### config.mk
export PLATFORM = asap7
export DESIGN_NAME = id_stage_pipe
export DESIGN_NICKNAME = d
export VERILOG_FILES = /design/src/rtl/id_stage_pipe_pkg.sv /design/src/rtl/id_stage_pipe_decode.sv /design/src/rtl/id_stage_pipe.sv
export SDC_FILE = /design/constraint.sdc
export NUM_CORES = 1
export LEC_CHECK = 0
export BUFFER_PORTS_ARGS = -buffer_cell BUFx4_ASAP7_75t_R
export CORE_UTILIZATION = 55
export CORNER = BC
export DETAILED_ROUTE_END_ITERATION = 12
export HOLD_SLACK_MARGIN = 6.0
export PLACE_DENSITY_LB_ADDON = 0.3
export SETUP_SLACK_MARGIN = 50.0
export SLEW_MARGIN = 0
export SYNTH_ARGS = -nofsm -noshare
export SYNTH_HDL_FRONTEND = slang
export SYNTH_SLANG_ARGS = --single-unit
export TNS_END_PERCENT = 30
### constraint.sdc
# times in ps, capacitances in fF
create_clock -name clk -period 440 [get_ports clk]
set_clock_uncertainty 5 [all_clocks]
set_input_delay 88 -clock clk [delete_from_list [all_inputs] [get_ports clk]]
set_output_delay 88 -clock clk [all_outputs]
set_load 1 [all_outputs]
### src/rtl/id_stage_pipe_pkg.sv
// Shared constants for the ToruMIPS decode stage: opcodes, function codes,
// ALU operation/selection encodings and reset/NOP conventions.
package id_stage_pipe_pkg;

  localparam logic RST_ENABLE = 1'b1;

  localparam int ALUOP_W  = 8;
  localparam int ALUSEL_W = 3;

  // Primary opcodes
  localparam logic [5:0] OP_SPECIAL = 6'b000000;
  localparam logic [5:0] OP_ORI     = 6'b001101;
  localparam logic [5:0] OP_ANDI    = 6'b001100;
  localparam logic [5:0] OP_XORI    = 6'b001110;
  localparam logic [5:0] OP_LUI     = 6'b001111;
  localparam logic [5:0] OP_ADDIU   = 6'b001001;
  localparam logic [5:0] OP_LW      = 6'b100011;

  // SPECIAL function codes
  localparam logic [5:0] FN_SLL  = 6'b000000;
  localparam logic [5:0] FN_SRL  = 6'b000010;
  localparam logic [5:0] FN_SRA  = 6'b000011;
  localparam logic [5:0] FN_ADDU = 6'b100001;
  localparam logic [5:0] FN_SUBU = 6'b100011;
  localparam logic [5:0] FN_AND  = 6'b100100;
  localparam logic [5:0] FN_OR   = 6'b100101;
  localparam logic [5:0] FN_XOR  = 6'b100110;
  localparam logic [5:0] FN_NOR  = 6'b100111;

  // ALU operations
  localparam logic [ALUOP_W-1:0] EXE_NOP_OP   = 8'b0000_0000;
  localparam logic [ALUOP_W-1:0] EXE_AND_OP   = 8'b0010_0100;
  localparam logic [ALUOP_W-1:0] EXE_OR_OP    = 8'b0010_0101;
  localparam logic [ALUOP_W-1:0] EXE_XOR_OP   = 8'b0010_0110;
  localparam logic [ALUOP_W-1:0] EXE_NOR_OP   = 8'b0010_0111;
  localparam logic [ALUOP_W-1:0] EXE_ADDU_OP  = 8'b0010_0001;
  localparam logic [ALUOP_W-1:0] EXE_SUBU_OP  = 8'b0010_0011;
  localparam logic [ALUOP_W-1:0] EXE_ADDIU_OP = 8'b0101_0110;
  localparam logic [ALUOP_W-1:0] EXE_SLL_OP   = 8'b0111_1100;
  localparam logic [ALUOP_W-1:0] EXE_SRL_OP   = 8'b0000_0010;
  localparam logic [ALUOP_W-1:0] EXE_SRA_OP   = 8'b0000_0011;
  localparam logic [ALUOP_W-1:0] EXE_LW_OP    = 8'b1110_0011;

  // ALU result selection
  localparam logic [ALUSEL_W-1:0] EXE_RES_NOP        = 3'b000;
  localparam logic [ALUSEL_W-1:0] EXE_RES_LOGIC      = 3'b001;
  localparam logic [ALUSEL_W-1:0] EXE_RES_SHIFT      = 3'b010;
  localparam logic [ALUSEL_W-1:0] EXE_RES_ARITHMETIC = 3'b100;
  localparam logic [ALUSEL_W-1:0] EXE_RES_LOAD_STORE = 3'b111;

  localparam logic [4:0] NOP_REG_ADDR = 5'b00000;

  typedef enum logic [1:0] {
    IMM_NONE,
    IMM_ZERO,
    IMM_SIGN,
    IMM_LUI
  } imm_kind_e;

endpackage

### src/rtl/id_stage_pipe_decode.sv
// Combinational instruction decoder: read enables, destination, immediate,
// ALU op/sel, load flag and invalid-instruction flag.
module id_decode
  import id_stage_pipe_pkg::*;
#(
  parameter int DATA_W  = 32,
  parameter int RADDR_W = 5
) (
  input  logic [31:0]         inst,
  output logic                reg1_read,
  output logic                reg2_read,
  output logic                shift,
  output logic [RADDR_W-1:0]  wd,
  output logic                wreg,
  output logic [DATA_W-1:0]   imm,
  output logic [ALUOP_W-1:0]  aluop,
  output logic [ALUSEL_W-1:0] alusel,
  output logic                is_load,
  output logic                invalid
);

  logic [5:0] op;
  logic [5:0] funct;
  logic [4:0] rt;
  logic [4:0] rd;
  imm_kind_e  imm_kind;

  assign op    = inst[31:26];
  assign funct = inst[5:0];
  assign rt    = inst[20:16];
  assign rd    = inst[15:11];

  always_comb begin
    reg1_read = 1'b0;
    reg2_read = 1'b0;
    shift     = 1'b0;
    wd        = RADDR_W'(rt);
    wreg      = 1'b0;
    imm_kind  = IMM_NONE;
    aluop     = EXE_NOP_OP;
    alusel    = EXE_RES_NOP;
    is_load   = 1'b0;
    invalid   = 1'b0;
    case (op)
      OP_ORI, OP_ANDI, OP_XORI: begin
        reg1_read = 1'b1;
        wreg      = 1'b1;
        imm_kind  = IMM_ZERO;
        alusel    = EXE_RES_LOGIC;
        aluop     = (op == OP_ORI)  ? EXE_OR_OP  :
                    (op == OP_ANDI) ? EXE_AND_OP : EXE_XOR_OP;
      end
      OP_LUI: begin
        reg1_read = 1'b1;
        wreg      = 1'b1;
        imm_kind  = IMM_LUI;
        aluop     = EXE_OR_OP;
        alusel    = EXE_RES_LOGIC;
      end
      OP_ADDIU: begin
        reg1_read = 1'b1;
        wreg      = 1'b1;
        imm_kind  = IMM_SIGN;
        aluop     = EXE_ADDIU_OP;
        alusel    = EXE_RES_ARITHMETIC;
      end
      OP_LW: begin
        reg1_read = 1'b1;
        wreg      = 1'b1;
        imm_kind  = IMM_SIGN;
        aluop     = EXE_LW_OP;
        alusel    = EXE_RES_LOAD_STORE;
        is_load   = 1'b1;
      end
      OP_SPECIAL: begin
        wd = RADDR_W'(rd);
        case (funct)
          FN_AND, FN_OR, FN_XOR, FN_NOR: begin
            reg1_read = 1'b1;
            reg2_read = 1'b1;
            wreg      = 1'b1;
            alusel    = EXE_RES_LOGIC;
            aluop     = (funct == FN_AND) ? EXE_AND_OP :
                        (funct == FN_OR)  ? EXE_OR_OP  :
                        (funct == FN_XOR) ? EXE_XOR_OP : EXE_NOR_OP;
          end
          FN_ADDU, FN_SUBU: begin
            reg1_read = 1'b1;
            reg2_read = 1'b1;
            wreg      = 1'b1;
            alusel    = EXE_RES_ARITHMETIC;
            aluop     = (funct == FN_ADDU) ? EXE_ADDU_OP : EXE_SUBU_OP;
          end
          FN_SLL, FN_SRL, FN_SRA: begin
            reg2_read = 1'b1;
            shift     = 1'b1;
            wreg      = 1'b1;
            alusel    = EXE_RES_SHIFT;
            aluop     = (funct == FN_SLL) ? EXE_SLL_OP :
                        (funct == FN_SRL) ? EXE_SRL_OP : EXE_SRA_OP;
          end
          default: invalid = 1'b1;
        endcase
      end
      default: invalid = 1'b1;
    endcase
    // $0 is hard-wired, so a write to it is dropped here rather than in WB
    if (wd == '0) wreg = 1'b0;
  end

  always_comb begin
    case (imm_kind)
      IMM_ZERO: imm = DATA_W'(inst[15:0]);
      IMM_SIGN: imm = DATA_W'($signed(inst[15:0]));
      IMM_LUI:  imm = DATA_W'({inst[15:0], 16'h0000});
      default:  imm = '0;
    endcase
  end

endmodule

### src/rtl/id_stage_pipe.sv
// Registered ToruMIPS decode stage: operand forwarding from EX/MEM, load-use
// stall detection and the ID/EX pipeline register.
module id_stage_pipe
  import id_stage_pipe_pkg::*;
#(
  parameter int DATA_W  = 32,
  parameter int RADDR_W = 5,
  parameter bit FWD_EN  = 1'b1
) (
  input  logic                clk,
  input  logic                rst,
  input  logic                in_valid_i,
  output logic                in_ready_o,
  input  logic [31:0]         pc_i,
  input  logic [31:0]         inst_i,
  output logic                reg1_read_o,
  output logic [RADDR_W-1:0]  reg1_addr_o,
  input  logic [DATA_W-1:0]   reg1_data_i,
  output logic                reg2_read_o,
  output logic [RADDR_W-1:0]  reg2_addr_o,
  input  logic [DATA_W-1:0]   reg2_data_i,
  input  logic                ex_wreg_i,
  input  logic [RADDR_W-1:0]  ex_wd_i,
  input  logic [DATA_W-1:0]   ex_wdata_i,
  input  logic                ex_is_load_i,
  input  logic                mem_wreg_i,
  input  logic [RADDR_W-1:0]  mem_wd_i,
  input  logic [DATA_W-1:0]   mem_wdata_i,
  input  logic                flush_i,
  output logic                out_valid_o,
  input  logic                out_ready_i,
  output logic [31:0]         pc_o,
  output logic [ALUOP_W-1:0]  aluop_o,
  output logic [ALUSEL_W-1:0] alusel_o,
  output logic [DATA_W-1:0]   reg1_o,
  output logic [DATA_W-1:0]   reg2_o,
  output logic [RADDR_W-1:0]  wd_o,
  output logic                wreg_o,
  output logic                is_load_o,
  output logic                inst_invalid_o
);

  logic                shift;
  logic [RADDR_W-1:0]  dec_wd;
  logic                dec_wreg;
  logic [DATA_W-1:0]   dec_imm;
  logic [ALUOP_W-1:0]  dec_aluop;
  logic [ALUSEL_W-1:0] dec_alusel;
  logic                dec_is_load;
  logic                dec_invalid;

  id_decode #(
    .DATA_W  (DATA_W),
    .RADDR_W (RADDR_W)
  ) u_decode (
    .inst      (inst_i),
    .reg1_read (reg1_read_o),
    .reg2_read (reg2_read_o),
    .shift     (shift),
    .wd        (dec_wd),
    .wreg      (dec_wreg),
    .imm       (dec_imm),
    .aluop     (dec_aluop),
    .alusel    (dec_alusel),
    .is_load   (dec_is_load),
    .invalid   (dec_invalid)
  );

  assign reg1_addr_o = RADDR_W'(inst_i[25:21]);
  assign reg2_addr_o = RADDR_W'(inst_i[20:16]);

  logic r1_ex_hit, r2_ex_hit, r1_mem_hit, r2_mem_hit;
  logic stall, advance;

  assign r1_ex_hit  = reg1_read_o && (reg1_addr_o != '0) && ex_wreg_i  && (ex_wd_i  == reg1_addr_o);
  assign r2_ex_hit  = reg2_read_o && (reg2_addr_o != '0) && ex_wreg_i  && (ex_wd_i  == reg2_addr_o);
  assign r1_mem_hit = reg1_read_o && (reg1_addr_o != '0) && mem_wreg_i && (mem_wd_i == reg1_addr_o);
  assign r2_mem_hit = reg2_read_o && (reg2_addr_o != '0) && mem_wreg_i && (mem_wd_i == reg2_addr_o);

  // Without forwarding every in-flight RAW must wait until the value reaches the regfile
  always_comb begin
    if (FWD_EN) stall = (r1_ex_hit || r2_ex_hit) && ex_is_load_i;
    else        stall = r1_ex_hit || r2_ex_hit || r1_mem_hit || r2_mem_hit;
  end

  // Handshake: a beat transfers on a side whenever valid and ready are both
  // high at the rising edge. in_ready_o never depends on in_valid_i, and the
  // ID/EX entry is held unchanged while out_valid_o && !out_ready_i.
  assign advance    = !out_valid_o || out_ready_i;
  assign in_ready_o = advance && !stall && !flush_i;

  logic [DATA_W-1:0] fwd1, fwd2, op1, op2;

  always_comb begin
    fwd1 = reg1_data_i;
    if (reg1_addr_o == '0)                  fwd1 = '0;
    else if (FWD_EN && r1_ex_hit && !ex_is_load_i) fwd1 = ex_wdata_i;
    else if (FWD_EN && r1_mem_hit)          fwd1 = mem_wdata_i;

    fwd2 = reg2_data_i;
    if (reg2_addr_o == '0)                  fwd2 = '0;
    else if (FWD_EN && r2_ex_hit && !ex_is_load_i) fwd2 = ex_wdata_i;
    else if (FWD_EN && r2_mem_hit)          fwd2 = mem_wdata_i;

    if (shift)            op1 = DATA_W'(inst_i[10:6]);
    else if (reg1_read_o) op1 = fwd1;
    else                  op1 = dec_imm;

    op2 = reg2_read_o ? fwd2 : dec_imm;
  end

  always_ff @(posedge clk) begin
    if (rst == RST_ENABLE) begin
      out_valid_o    <= 1'b0;
      pc_o           <= '0;
      aluop_o        <= EXE_NOP_OP;
      alusel_o       <= EXE_RES_NOP;
      reg1_o         <= '0;
      reg2_o         <= '0;
      wd_o           <= RADDR_W'(NOP_REG_ADDR);
      wreg_o         <= 1'b0;
      is_load_o      <= 1'b0;
      inst_invalid_o <= 1'b0;
    end else if (flush_i) begin
      out_valid_o <= 1'b0;
    end else if (in_valid_i && in_ready_o) begin
      out_valid_o    <= 1'b1;
      pc_o           <= pc_i;
      aluop_o        <= dec_aluop;
      alusel_o       <= dec_alusel;
      reg1_o         <= op1;
      reg2_o         <= op2;
      wd_o           <= dec_wd;
      wreg_o         <= dec_wreg;
      is_load_o      <= dec_is_load;
      inst_invalid_o <= dec_invalid;
    end else if (advance) begin
      out_valid_o <= 1'b0;
    end
  end

endmodule

==> results of run 1 <==
[cell families (layout without fill, tap and decap cells)]
logic type / after synthesis / after routing
compound gates: 343 / 343
xor+xnor: 20 / 20
buf+inv: 212 / 514
flops: 115 / 115
simple gates: 156 / 156
[area by class of cell]
cell class	instances	area, sq um	area share
clock buffer	28	5.949	0.04061
clock inverter	3	0.2187	0.001493
inverter	127	5.555	0.03792
multi-input combinational	519	62.01	0.4233
sequential	115	33.53	0.2289
tap	102	2.974	0.02030
timing repair buffer	356	36.25	0.2474
[synthesized netlist by cell type (8+ instances only)]
library cell / n / share of area
INVx1: 127 / 0.052
DFFHQNx1: 115 / 0.31
BUFx2: 81 / 0.055
OA211x2: 54 / 0.059
OA22x2: 54 / 0.073
AO21x1: 52 / 0.042
AOI21x1: 52 / 0.056
AND3x1: 47 / 0.038
OR2x2: 41 / 0.033
OAI21x1: 37 / 0.040
AOI221x1: 32 / 0.061
AOI211x1: 20 / 0.033
AND2x2: 18 / 0.015
AO22x2: 14 / 0.019
AO32x1: 13 / 0.014
NAND2x1: 11 / 0.0090
NOR2x1: 11 / 0.0090
XNOR2x2: 11 / 0.016
OR4x1: 9 / 0.0086
XOR2x2: 9 / 0.013
OA21x2: 8 / 0.0076
OR3x1: 8 / 0.0065
[sequential cells by signal, summed over array words and instances (netlist names)]
signal          cells
aluop_o             8
alusel_o            3
inst_invalid_o      1
out_valid_o         1
pc_o               32
reg1_o             32
reg2_o             32
wd_o                5
wreg_o              1
[worst max-delay path, cell delays in order]
cell     delay (ps)
BUFx4            18
NOR2x1           12
AND3x1           41
AND4x1           35
OA31x2           27
OAI21x1           8
AND2x2           15
BUFx4            18
[through the flow]
stage                     total power (uW)  hold WS (ps)  setup WS [ps]    util  cell area, sq um
after floorplan                      585.2         34.02          119.4       -             107.4
after global placement               724.1         35.26          78.32  0.7314             140.3
after detailed placement             726.2         35.61          77.38  0.7314             140.3
after CTS                             1275         35.98          83.57  0.7636             146.5
after global routing                  1299         37.55          76.84  0.7636             146.5
final                                 1275         35.93          81.12  0.7636             146.5
[power breakdown]
group	switching (uW)	total (uW)	internal, uW	leakage, uW
Combinational	112	275	163	0.0700
Sequential	12.0	441	429	0.0187
Clock	176	558	383	0.00585
[worst max-delay path by stage]
stage               start         end  slack [ps]  cells after the start
6_report       inst_i[31]  in_ready_o          81                      8
5_1_grt        inst_i[27]  in_ready_o          77                      8
4_1_cts        inst_i[27]  in_ready_o          84                      8
3_5_place_dp   inst_i[27]   reg1_o[4]          77                      9
3_3_place_gp   inst_i[28]  reg1_o[23]          78                      9
2_1_floorplan  inst_i[30]  reg1_o[11]         119                      9
[metal layers]
layer  part of all wire  up-vias  GRT usage
M1                    -     3599          -
M2                 0.33     4978     0.3407
M3                 0.41      955     0.2671
M4                 0.15      272    0.07137
M5                0.098        2    0.09386
M6                    0        2          0
M7                    0        -          0
==> metrics.md, run 1 <==
| Metric | Value |
|---|---|
| Leading cell types in the layout, fill and taps excluded | `BUFx4 (339), INVx1 (127), DFFHQNx1 (115)` |
| Tot GR Track Use | `0.1555` |
| Initial DRC count | `about 240` |
| Sequential area share after synthesis | `0.3122` |
| Die X | `approximately 16 um` |
| Area Growth Syn to Fin | `36.40%` |
| RSZ-0062 raised after global routing | `no` |
| Post-DP HPWL | `between 2000 and 3000 um` |
| Synthesized flop and latch total | `115` |
| Commonest non-fill, non-tap cell in the layout | `BUFx4` |
| Worst ir drop on vdd | `approximately 2800 uV` |
| Fillers | `between 900 and 1000` |
| Num ports | `339` |
| Pre-Repair DR Iteration Count | `4` |
| Critical path class | `input port to output pin` |
| Slew Viols, Final | `0` |
| Mapped Avg Cell Area | `approximately 0.13 sq um` |
| Fin crit period | `~360 ps` |
| Arr. time, crit path | `around 270 ps` |
| Clock latency at the later pin of the worst-skew pair | `slightly above 60 ps` |
| IO Port Bufs | `approximately 340` |
| Leakage | `between 0.09 and 0.1 uW` |
| Site Rows | `a little over 50` |
| Xor/xnor share of the synthesized area | `0.02987` |
| Clock Sinks | `between 100 and 150` |
| Top_reg_cell synth | `DFFHQNx1` |
| WL final | `about 3300 um` |
| Finished Layout Cells | `around 1300` |
| First-pass GRT wire length | `5012 um` |
| Cts bufs inserted | `17` |
| Setup tns final | `0 ps` |
| Die Ht | `approximately 16 um` |
| Peak Freq | `~2.8 GHz` |
| Synthesized-area fraction occupied by adder cells | `0` |
| Max-slew headroom | `0.5761` |
| Cell Pwr Density | `just under 9000 nW/um^2` |
| Setup violators final | `0` |
| Tcrit/Tclk final | `0.8156` |
| CTS tree | `done` |
| Critical Path RT | `approximately 350 ps` |
| Drt via density | `approximately 7.8` |
| Placed Cells incl. Taps | `approximately 1200` |
| Share of post-route cells with drive strength above 1 | `0.5218` |
| Hold_sp | `aluop_o[5]` |
| Synth unique cells | `30` |
| Routed M2 length | `about 1100 um` |
| GP Congestion | `approximately 0.62` |
| Crit start category | `input port` |
| Total gr overflow | `0` |
| Worst-case reg-to-reg path depth | `8` |
| Routed Antenna Nets | `0` |
| Number of max-cap violations | `0` |
| Wire per inst | `2.647 um` |
| Syn Nets | `between 1000 and 1500` |
| Vias in the first global route | `9195` |
| Reg2reg start | `out_valid_o` |
| M3 WL post-DR | `roughly 1400 um` |
| Largest family of logic cells by synthesized area | `compound AO/OA/AOI/OAI gates` |
| Depth of the CTS H-tree | `4` |
| Gate Count Post-Synth | `around 850` |
| Synth warnings | `1` |
| CTS root buf | `BUFx4` |
| RR Endpoint | `pc_o[30]` |
| # nets final | `around 1300` |
| N_diodes | `0` |
| Cell Area, Synth | `roughly 110 sq um` |
| Post-synthesis simple-gate area fraction | `0.1313` |
| Initial core utilization | `0.5598` |
| Critical path endpoint category | `output pin` |
| Actual slew at the worst max-slew pin | `roughly 140 ps` |
| Pin count of the biggest net entering global routing | `just over 40` |
| Status | `finished clean` |
| Min-Delay Endpoint | `aluop_o[5]` |
| Clock Path Buffers | `2` |
| FFs w/ async S/R, synth | `0` |
| Reg2reg setup slack | `203 ps` |
| Crit path max fanout | `11` |
| DR WL M4 | `504 um` |
| Post-synthesis compound-gate area fraction | `0.4161` |
| Setup Buffers After CTS | `0` |
| Core area | `191.8 sq um` |
| Final Hold Vio Count | `0` |
| Hold crit path type | `register to register` |
| Clk slew on worst S/H paths | `~11 ps` |
| Post-cts hold buffer count | `0` |
| Post-CTS sizing | `0` |
| Die area | `between 200 and 300 sq um` |
| WHS Path Cells | `1` |
| Via count | `roughly 9800` |
| Drt drc | `0` |
Note: power is estimated with default switching activity, not from simulation.
==> run 2: changes to the inputs <==
Settings changed: CORE_UTILIZATION 55 to 51.
Clock period 440 ps to 360 ps, I/O delays scaled along.
==> run 2 against run 1 <==
Combinational power rose by 22%; die area grew 6.8%; wire length grew 0.36%; core utilization decreased by 5.6 points; design area about the same; non-clock buffer count up 4; via count fell by 0.99%; hold slack got worse by 1.0 ps; cell count increased by 0.56%; clock power rose by 11%; critical path type unchanged.
==> metrics.md, run 2 (synthesis results as in run 1) <==
| Metric | Value |
|---|---|
| Status | `finished clean` |
| Die area | `around 270 sq um` |
| Hold crit path type | `input port to register` |
| Drt drc | `0` |
| Final Power | `1494 uW` |
| Core area | `slightly above 200 sq um` |
| RR Endpoint | `pc_o[30]` |
| Regs by FF count | `pc_o: 32 flops, reg1_o: 32 flops, reg2_o: 32 flops` |
| Cts bufs inserted | `17` |
| Leading cell types in the layout, fill and taps excluded | `BUFx4 (339), INVx1 (127), DFFHQNx1 (115)` |
| Critical path endpoint category | `output pin` |
| Crit start category | `input port` |
| Bufs and invs on worst path | `3` |
| DR WL M4 | `between 400 and 500 um` |
| Area Growth Syn to Fin | `36.52%` |
| CTS root buf | `BUFx4` |
| Number of max-cap violations | `0` |
| GP Congestion | `0.5982` |
| N_diodes | `0` |
| Tcrit/Tclk final | `0.8549` |
| Fillers | `between 1000 and 1500` |
| # nets final | `~1400` |
| Via count | `slightly below 10000` |
| Clock Sinks | `roughly 120` |
| Routed Antenna Nets | `0` |
| Worst ir drop on vdd | `~4300 uV` |
| Vias in the first global route | `around 9000` |
| IO Port Bufs | `338` |
| Cells along the critical path | `BUFx4 > NOR2x1 > AND3x1 > BUFx6f > AO21x1 > OA31x2 > OAI21x1 > AND2x2 > BUFx4` |
| Commonest non-fill, non-tap cell in the layout | `BUFx4` |
| Fin crit period | `307.8 ps` |
| WHS | `34.90 ps` |
| Wire per inst | `2.642 um` |
| Pin count of the biggest net entering global routing | `53` |
| Final Hold Vio Count | `0` |
| Setup violators final | `0` |
| Share of post-route cells with drive strength above 1 | `0.5239` |
| CP peak stage delay | `approximately 23 ps` |
| Setup tns final | `0 ps` |
| Hold_sp | `inst_i[3]` |
| Drt via density | `between 7 and 8` |
| Leakage | `around 0.095 uW` |
| Routed M2 length | `between 1000 and 1500 um` |
| Post-DP HPWL | `~2600 um` |
| Total gr overflow | `0` |
| Clock latency at the later pin of the worst-skew pair | `61 ps` |
| Crit path max fanout | `10` |
| Peak Freq | `3.249 GHz` |
| RSZ-0062 raised after global routing | `no` |
| Cell Pwr Density | `10190 nW/um^2` |
| First-pass GRT wire length | `~4900 um` |
| CP delay by family, top | `buffers and inverters` |
| Critical Path Source | `inst_i[27]` |
| Clk slew on worst S/H paths | `around 11 ps` |
| FF+latch area | `roughly 34 sq um` |
| Die Ht | `roughly 17 um` |
| Multi-input logic area | `62.02 sq um` |
| Min-Delay Endpoint | `reg2_o[3]` |
| Pre-Repair DR Iteration Count | `4` |
| Clock Path Buffers | `2` |
| Reg2reg start | `out_valid_o` |
| Worst-case reg-to-reg path depth | `8` |
| CP dominant cell by count | `BUFx4` |
| WL final | `between 3000 and 4000 um` |
| Arr. time, crit path | `231 ps` |
| Num ports | `339` |
| Site Rows | `53` |
| Post-cts hold buffer count | `0` |
| Depth of the CTS H-tree | `4` |
| Reg2reg setup slack | `131 ps` |
| Max stage delay cell, worst path | `AND3x1` |
| CTS tree | `done` |
| Initial core utilization | `0.5186` |
| Actual slew at the worst max-slew pin | `around 120 ps` |
| Tot GR Track Use | `0.1455` |
| Initial DRC count | `205` |
| Die X | `approximately 17 um` |
| Max-slew headroom | `0.6101` |
| Slew Viols, Final | `0` |
| Critical path class | `input port to output pin` |
| Critical Path RT | `around 280 ps` |
| M3 WL post-DR | `1361 um` |
| WHS Path Cells | `3` |
==> run 2: changes by cell type in the layout (fill, tap and decap cells not counted), sizes merged <==
cell  change
INV       +2
BUF       +1
==> run 2: area by class of cell <==
cell class / count / share of cell area
Tap cell: 106 / 0.02108
Sequential cell: 115 / 0.2287
Timing Repair Buffer: 360 / 0.2516
Clock buffer: 25 / 0.03500
Inverter: 127 / 0.03789
Multi-Input combinational cell: 519 / 0.4230
Clock inverter: 5 / 0.002685
==> run 2: through the flow <==
| step | utilization | instances | cell area [sq um] | setup WS [ps] |
|---|---|---|---|---|
| 2_1_floorplan | - | 846 | 107.4 | 55.37 |
| 3_3_place_gp | 0.6805 | 1226 | 140.9 | 44.75 |
| 3_5_place_dp | 0.6805 | 1226 | 140.9 | 43.93 |
| 4_1_cts | 0.7072 | 1256 | 146.5 | 51.18 |
| 5_1_grt | 0.7080 | 1257 | 146.6 | 50.66 |
| 6_report | 0.7080 | 1257 | 146.6 | 52.22 |
==> run 2: how the worst max path moves through the flow <==
stage,end,slack [ps],cells after the start
3_3_place_gp,wd_o[3],45,9
6_report,in_ready_o,52,9
2_1_floorplan,reg1_o[11],55,9
3_5_place_dp,wd_o[0],44,9
5_1_grt,in_ready_o,51,8
4_1_cts,in_ready_o,51,8
==> run 2: timing repair <==
action | CTS | global route
hold endpoints to repair | 0 | 0
endpoints found under the setup margin | 0 | 1
gates resized for setup | 0 | 2
setup buffers | 0 | 1
==> run 2: metal layers <==
metal | vias to the layer above | track usage
M3 | 844 | 0.2492
M6 | 0 | 0
M2 | 4993 | 0.3278
M4 | 264 | 0.06053
M5 | 4 | 0.08540
M7 | - | 0
M1 | 3606 | -
==> run 2: worst min-delay path, cell delays in order <==
cell and delay (ps):
BUFx4 19, AOI21x1 9, AOI221x1 10
==> run 2: power breakdown <==
part / internal (uW) / leakage (uW) / switching, uW
clock network: 404 / 0.00516 / 215
registers: 525 / 0.0187 / 14.6
logic: 200 / 0.0711 / 136
==> run 3: changes to the inputs <==
Settings changed: CORE_UTILIZATION 51 to 52, CTS_BUF_LIST from default to BUFx8_ASAP7_75t_R, SETUP_SLACK_MARGIN 50.0 to default.
==> run 3 against run 2 <==
Power is 10% lower; critical path type unchanged; first-iteration DRC count increased by 34%; largest power group is now registers; global-route usage increased by 0.091 points; register-to-register slack got worse by 8 ps; critical endpoint unchanged; combinational power hardly changed.
==> metrics.md, run 3 (synthesis results as in run 1) <==
| Metric | Value |
|---|---|
| Min-Delay Endpoint | `inst_invalid_o` |
| Clock Path Buffers | `2` |
| Area Growth Syn to Fin | `35.11%` |
| Worst ir drop on vdd | `between 4000 and 5000 uV` |
| # nets final | `~1300` |
| Placed Cells incl. Taps | `approximately 1200` |
| Post-cts hold buffer count | `0` |
| Setup violators final | `0` |
| Setup WS post-layout | `roughly 47 ps` |
| Finished Layout Cells | `~1300` |
| Worst slack, placed | `41.69 ps` |
| WL final | `3315 um` |
| Post-CTS sizing | `0` |
| Reg2reg start | `out_valid_o` |
| RSZ-0062 raised after global routing | `no` |
| Crit path max fanout | `9` |
| GP Congestion | `between 0.5 and 0.6` |
| Max stage delay cell, worst path | `OA31x2` |
| Int Pwr | `around 970 uW` |
| Number of max-cap violations | `0` |
| Arr. time, crit path | `between 200 and 250 ps` |
| Share of post-route cells with drive strength above 1 | `0.5226` |
| Bufs and invs on worst path | `3` |
| CP peak stage delay | `25 ps` |
| Crit start category | `input port` |
| Max-slew headroom | `0.5460` |
| Regs by FF count | `pc_o: 32 flops, reg1_o: 32 flops, reg2_o: 32 flops` |
| Peak Freq | `roughly 3.2 GHz` |
| Depth of the CTS H-tree | `4` |
| Final Power | `1339 uW` |
| Pre-Repair DR Iteration Count | `4` |
| Cts bufs inserted | `17` |
| Die X | `16.37 um` |
| Die area | `about 270 sq um` |
| Drt drc | `0` |
| DR WL M4 | `roughly 500 um` |
| FF+latch area | `about 34 sq um` |
| RR Endpoint | `reg2_o[17]` |
| Vias in the first global route | `roughly 9000` |
| Clock Sinks | `~120` |
| CTS root buf | `BUFx8` |
| Site Rows | `52` |
| Hold_sp | `inst_invalid_o` |
| Util after Layout | `0.7222` |
| Cell Pwr Density | `9228 nW/um^2` |
| Clock latency at the later pin of the worst-skew pair | `between 40 and 50 ps` |
| Die Ht | `~16 um` |
| Critical Path RT | `roughly 280 ps` |
| Commonest non-fill, non-tap cell in the layout | `BUFx4` |
| Post-DP HPWL | `approximately 2600 um` |
| Fin crit period | `between 300 and 400 ps` |
| WHS Path Cells | `1` |
| Pin count of the biggest net entering global routing | `65` |
| Critical path class | `input port to output pin` |
| Via count | `9747` |
| Comb pwr share | `0.252` |
| CTS tree | `done` |
| Routed M2 length | `1123 um` |
| Sw Share | `0.2763` |
| Clock network power share | `0.346` |
| Setup tns final | `0 ps` |
| M3 WL post-DR | `between 1000 and 1500 um` |
| Tot GR Track Use | `0.1464` |
| First-pass GRT wire length | `4847 um` |
| Slew Viols, Final | `0` |
| Multi-input logic area | `~62 sq um` |
| CP delay by family, top | `buffers and inverters` |
| Core area | `between 200 and 250 sq um` |
| Cells along the critical path | `BUFx4 > NOR2x1 > AND3x1 > BUFx3 > AO21x1 > OA31x2 > OAI21x1 > AND2x2 > BUFx4` |
| Initial core utilization | `0.5345` |
| IO Port Bufs | `between 300 and 400` |
| Reg2reg setup slack | `around 120 ps` |
| Routed Antenna Nets | `0` |
| Critical path endpoint category | `output pin` |
| Actual slew at the worst max-slew pin | `approximately 150 ps` |
| Leakage | `0.09311 uW` |
| CP dominant cell by count | `BUFx4` |
| Total gr overflow | `0` |
| Setup Buffers After CTS | `0` |
| Flop pwr share | `0.402` |
| Final Hold Vio Count | `0` |
| Worst-case reg-to-reg path depth | `8` |
| Num ports | `approximately 340` |
| Wire per inst | `~2.6 um` |
| Clk slew on worst S/H paths | `roughly 13 ps` |
| Tcrit/Tclk final | `0.8707` |
| Leading cell types in the layout, fill and taps excluded | `BUFx4 (338), INVx1 (128), DFFHQNx1 (115)` |
| Fillers | `about 1000` |
| Hold crit path type | `register to register` |
| NetSw | `~370 uW` |
| Initial DRC count | `between 200 and 300` |
| N_diodes | `0` |
| Drt via density | `slightly below 8` |
| Status | `finished clean` |
-- run 3: through the flow --
step / hold WS (ps) / instance area (sq um)
floorplan: 34.02 / 107.4
finish: 35.99 / 145.1
global placement: 35.63 / 140.9
CTS: 35.90 / 145.1
detailed placement: 35.54 / 140.9
global route: 37.88 / 145.1
-- run 3: worst register-to-register path, stage delays in order, from the launching register on --
cell and delay (ps):
DFFHQNx1 41, NOR2x1 16, NOR2x1 12, AND2x2 19
OAI21x1 11, OA21x2 29, BUFx6f 24, AOI211x1 60
AOI221x1 16
-- run 3: area by class of cell --
cell class                      count  area share
Clock buffer                       18     0.02170
Clock inverter                     14    0.007436
Inverter                          127     0.03828
Multi-Input combinational cell    519      0.4274
Sequential cell                   115      0.2311
Tap cell                          104     0.02090
Timing Repair Buffer              359      0.2532
-- run 3: how the worst max path moves through the flow --
stage,start,to,cells after the start
global placement,inst_i[28],reg1_o[24],9
finish,inst_i[26],in_ready_o,9
floorplan,inst_i[30],reg1_o[11],9
detailed placement,inst_i[26],aluop_o[1],10
CTS,inst_i[26],in_ready_o,9
global route,inst_i[27],in_ready_o,9
-- run 3: routing by layer --
metal,track usage,part of all wire
M5,0.08610,0.10
M3,0.2473,0.41
M6,0,0
M2,0.3147,0.34
M4,0.08208,0.15
M7,0,0
-- run 3: power by group through the flow --
stage / sequential (uW) / combinational [uW] / clock (uW)
final: 539 / 337 / 463
after global routing: 539 / 348 / 482
after CTS: 539 / 336 / 464
after detailed placement: 553 / 335 / 0
after global placement: 552 / 333 / 0
after floorplan: 550 / 165 / 0
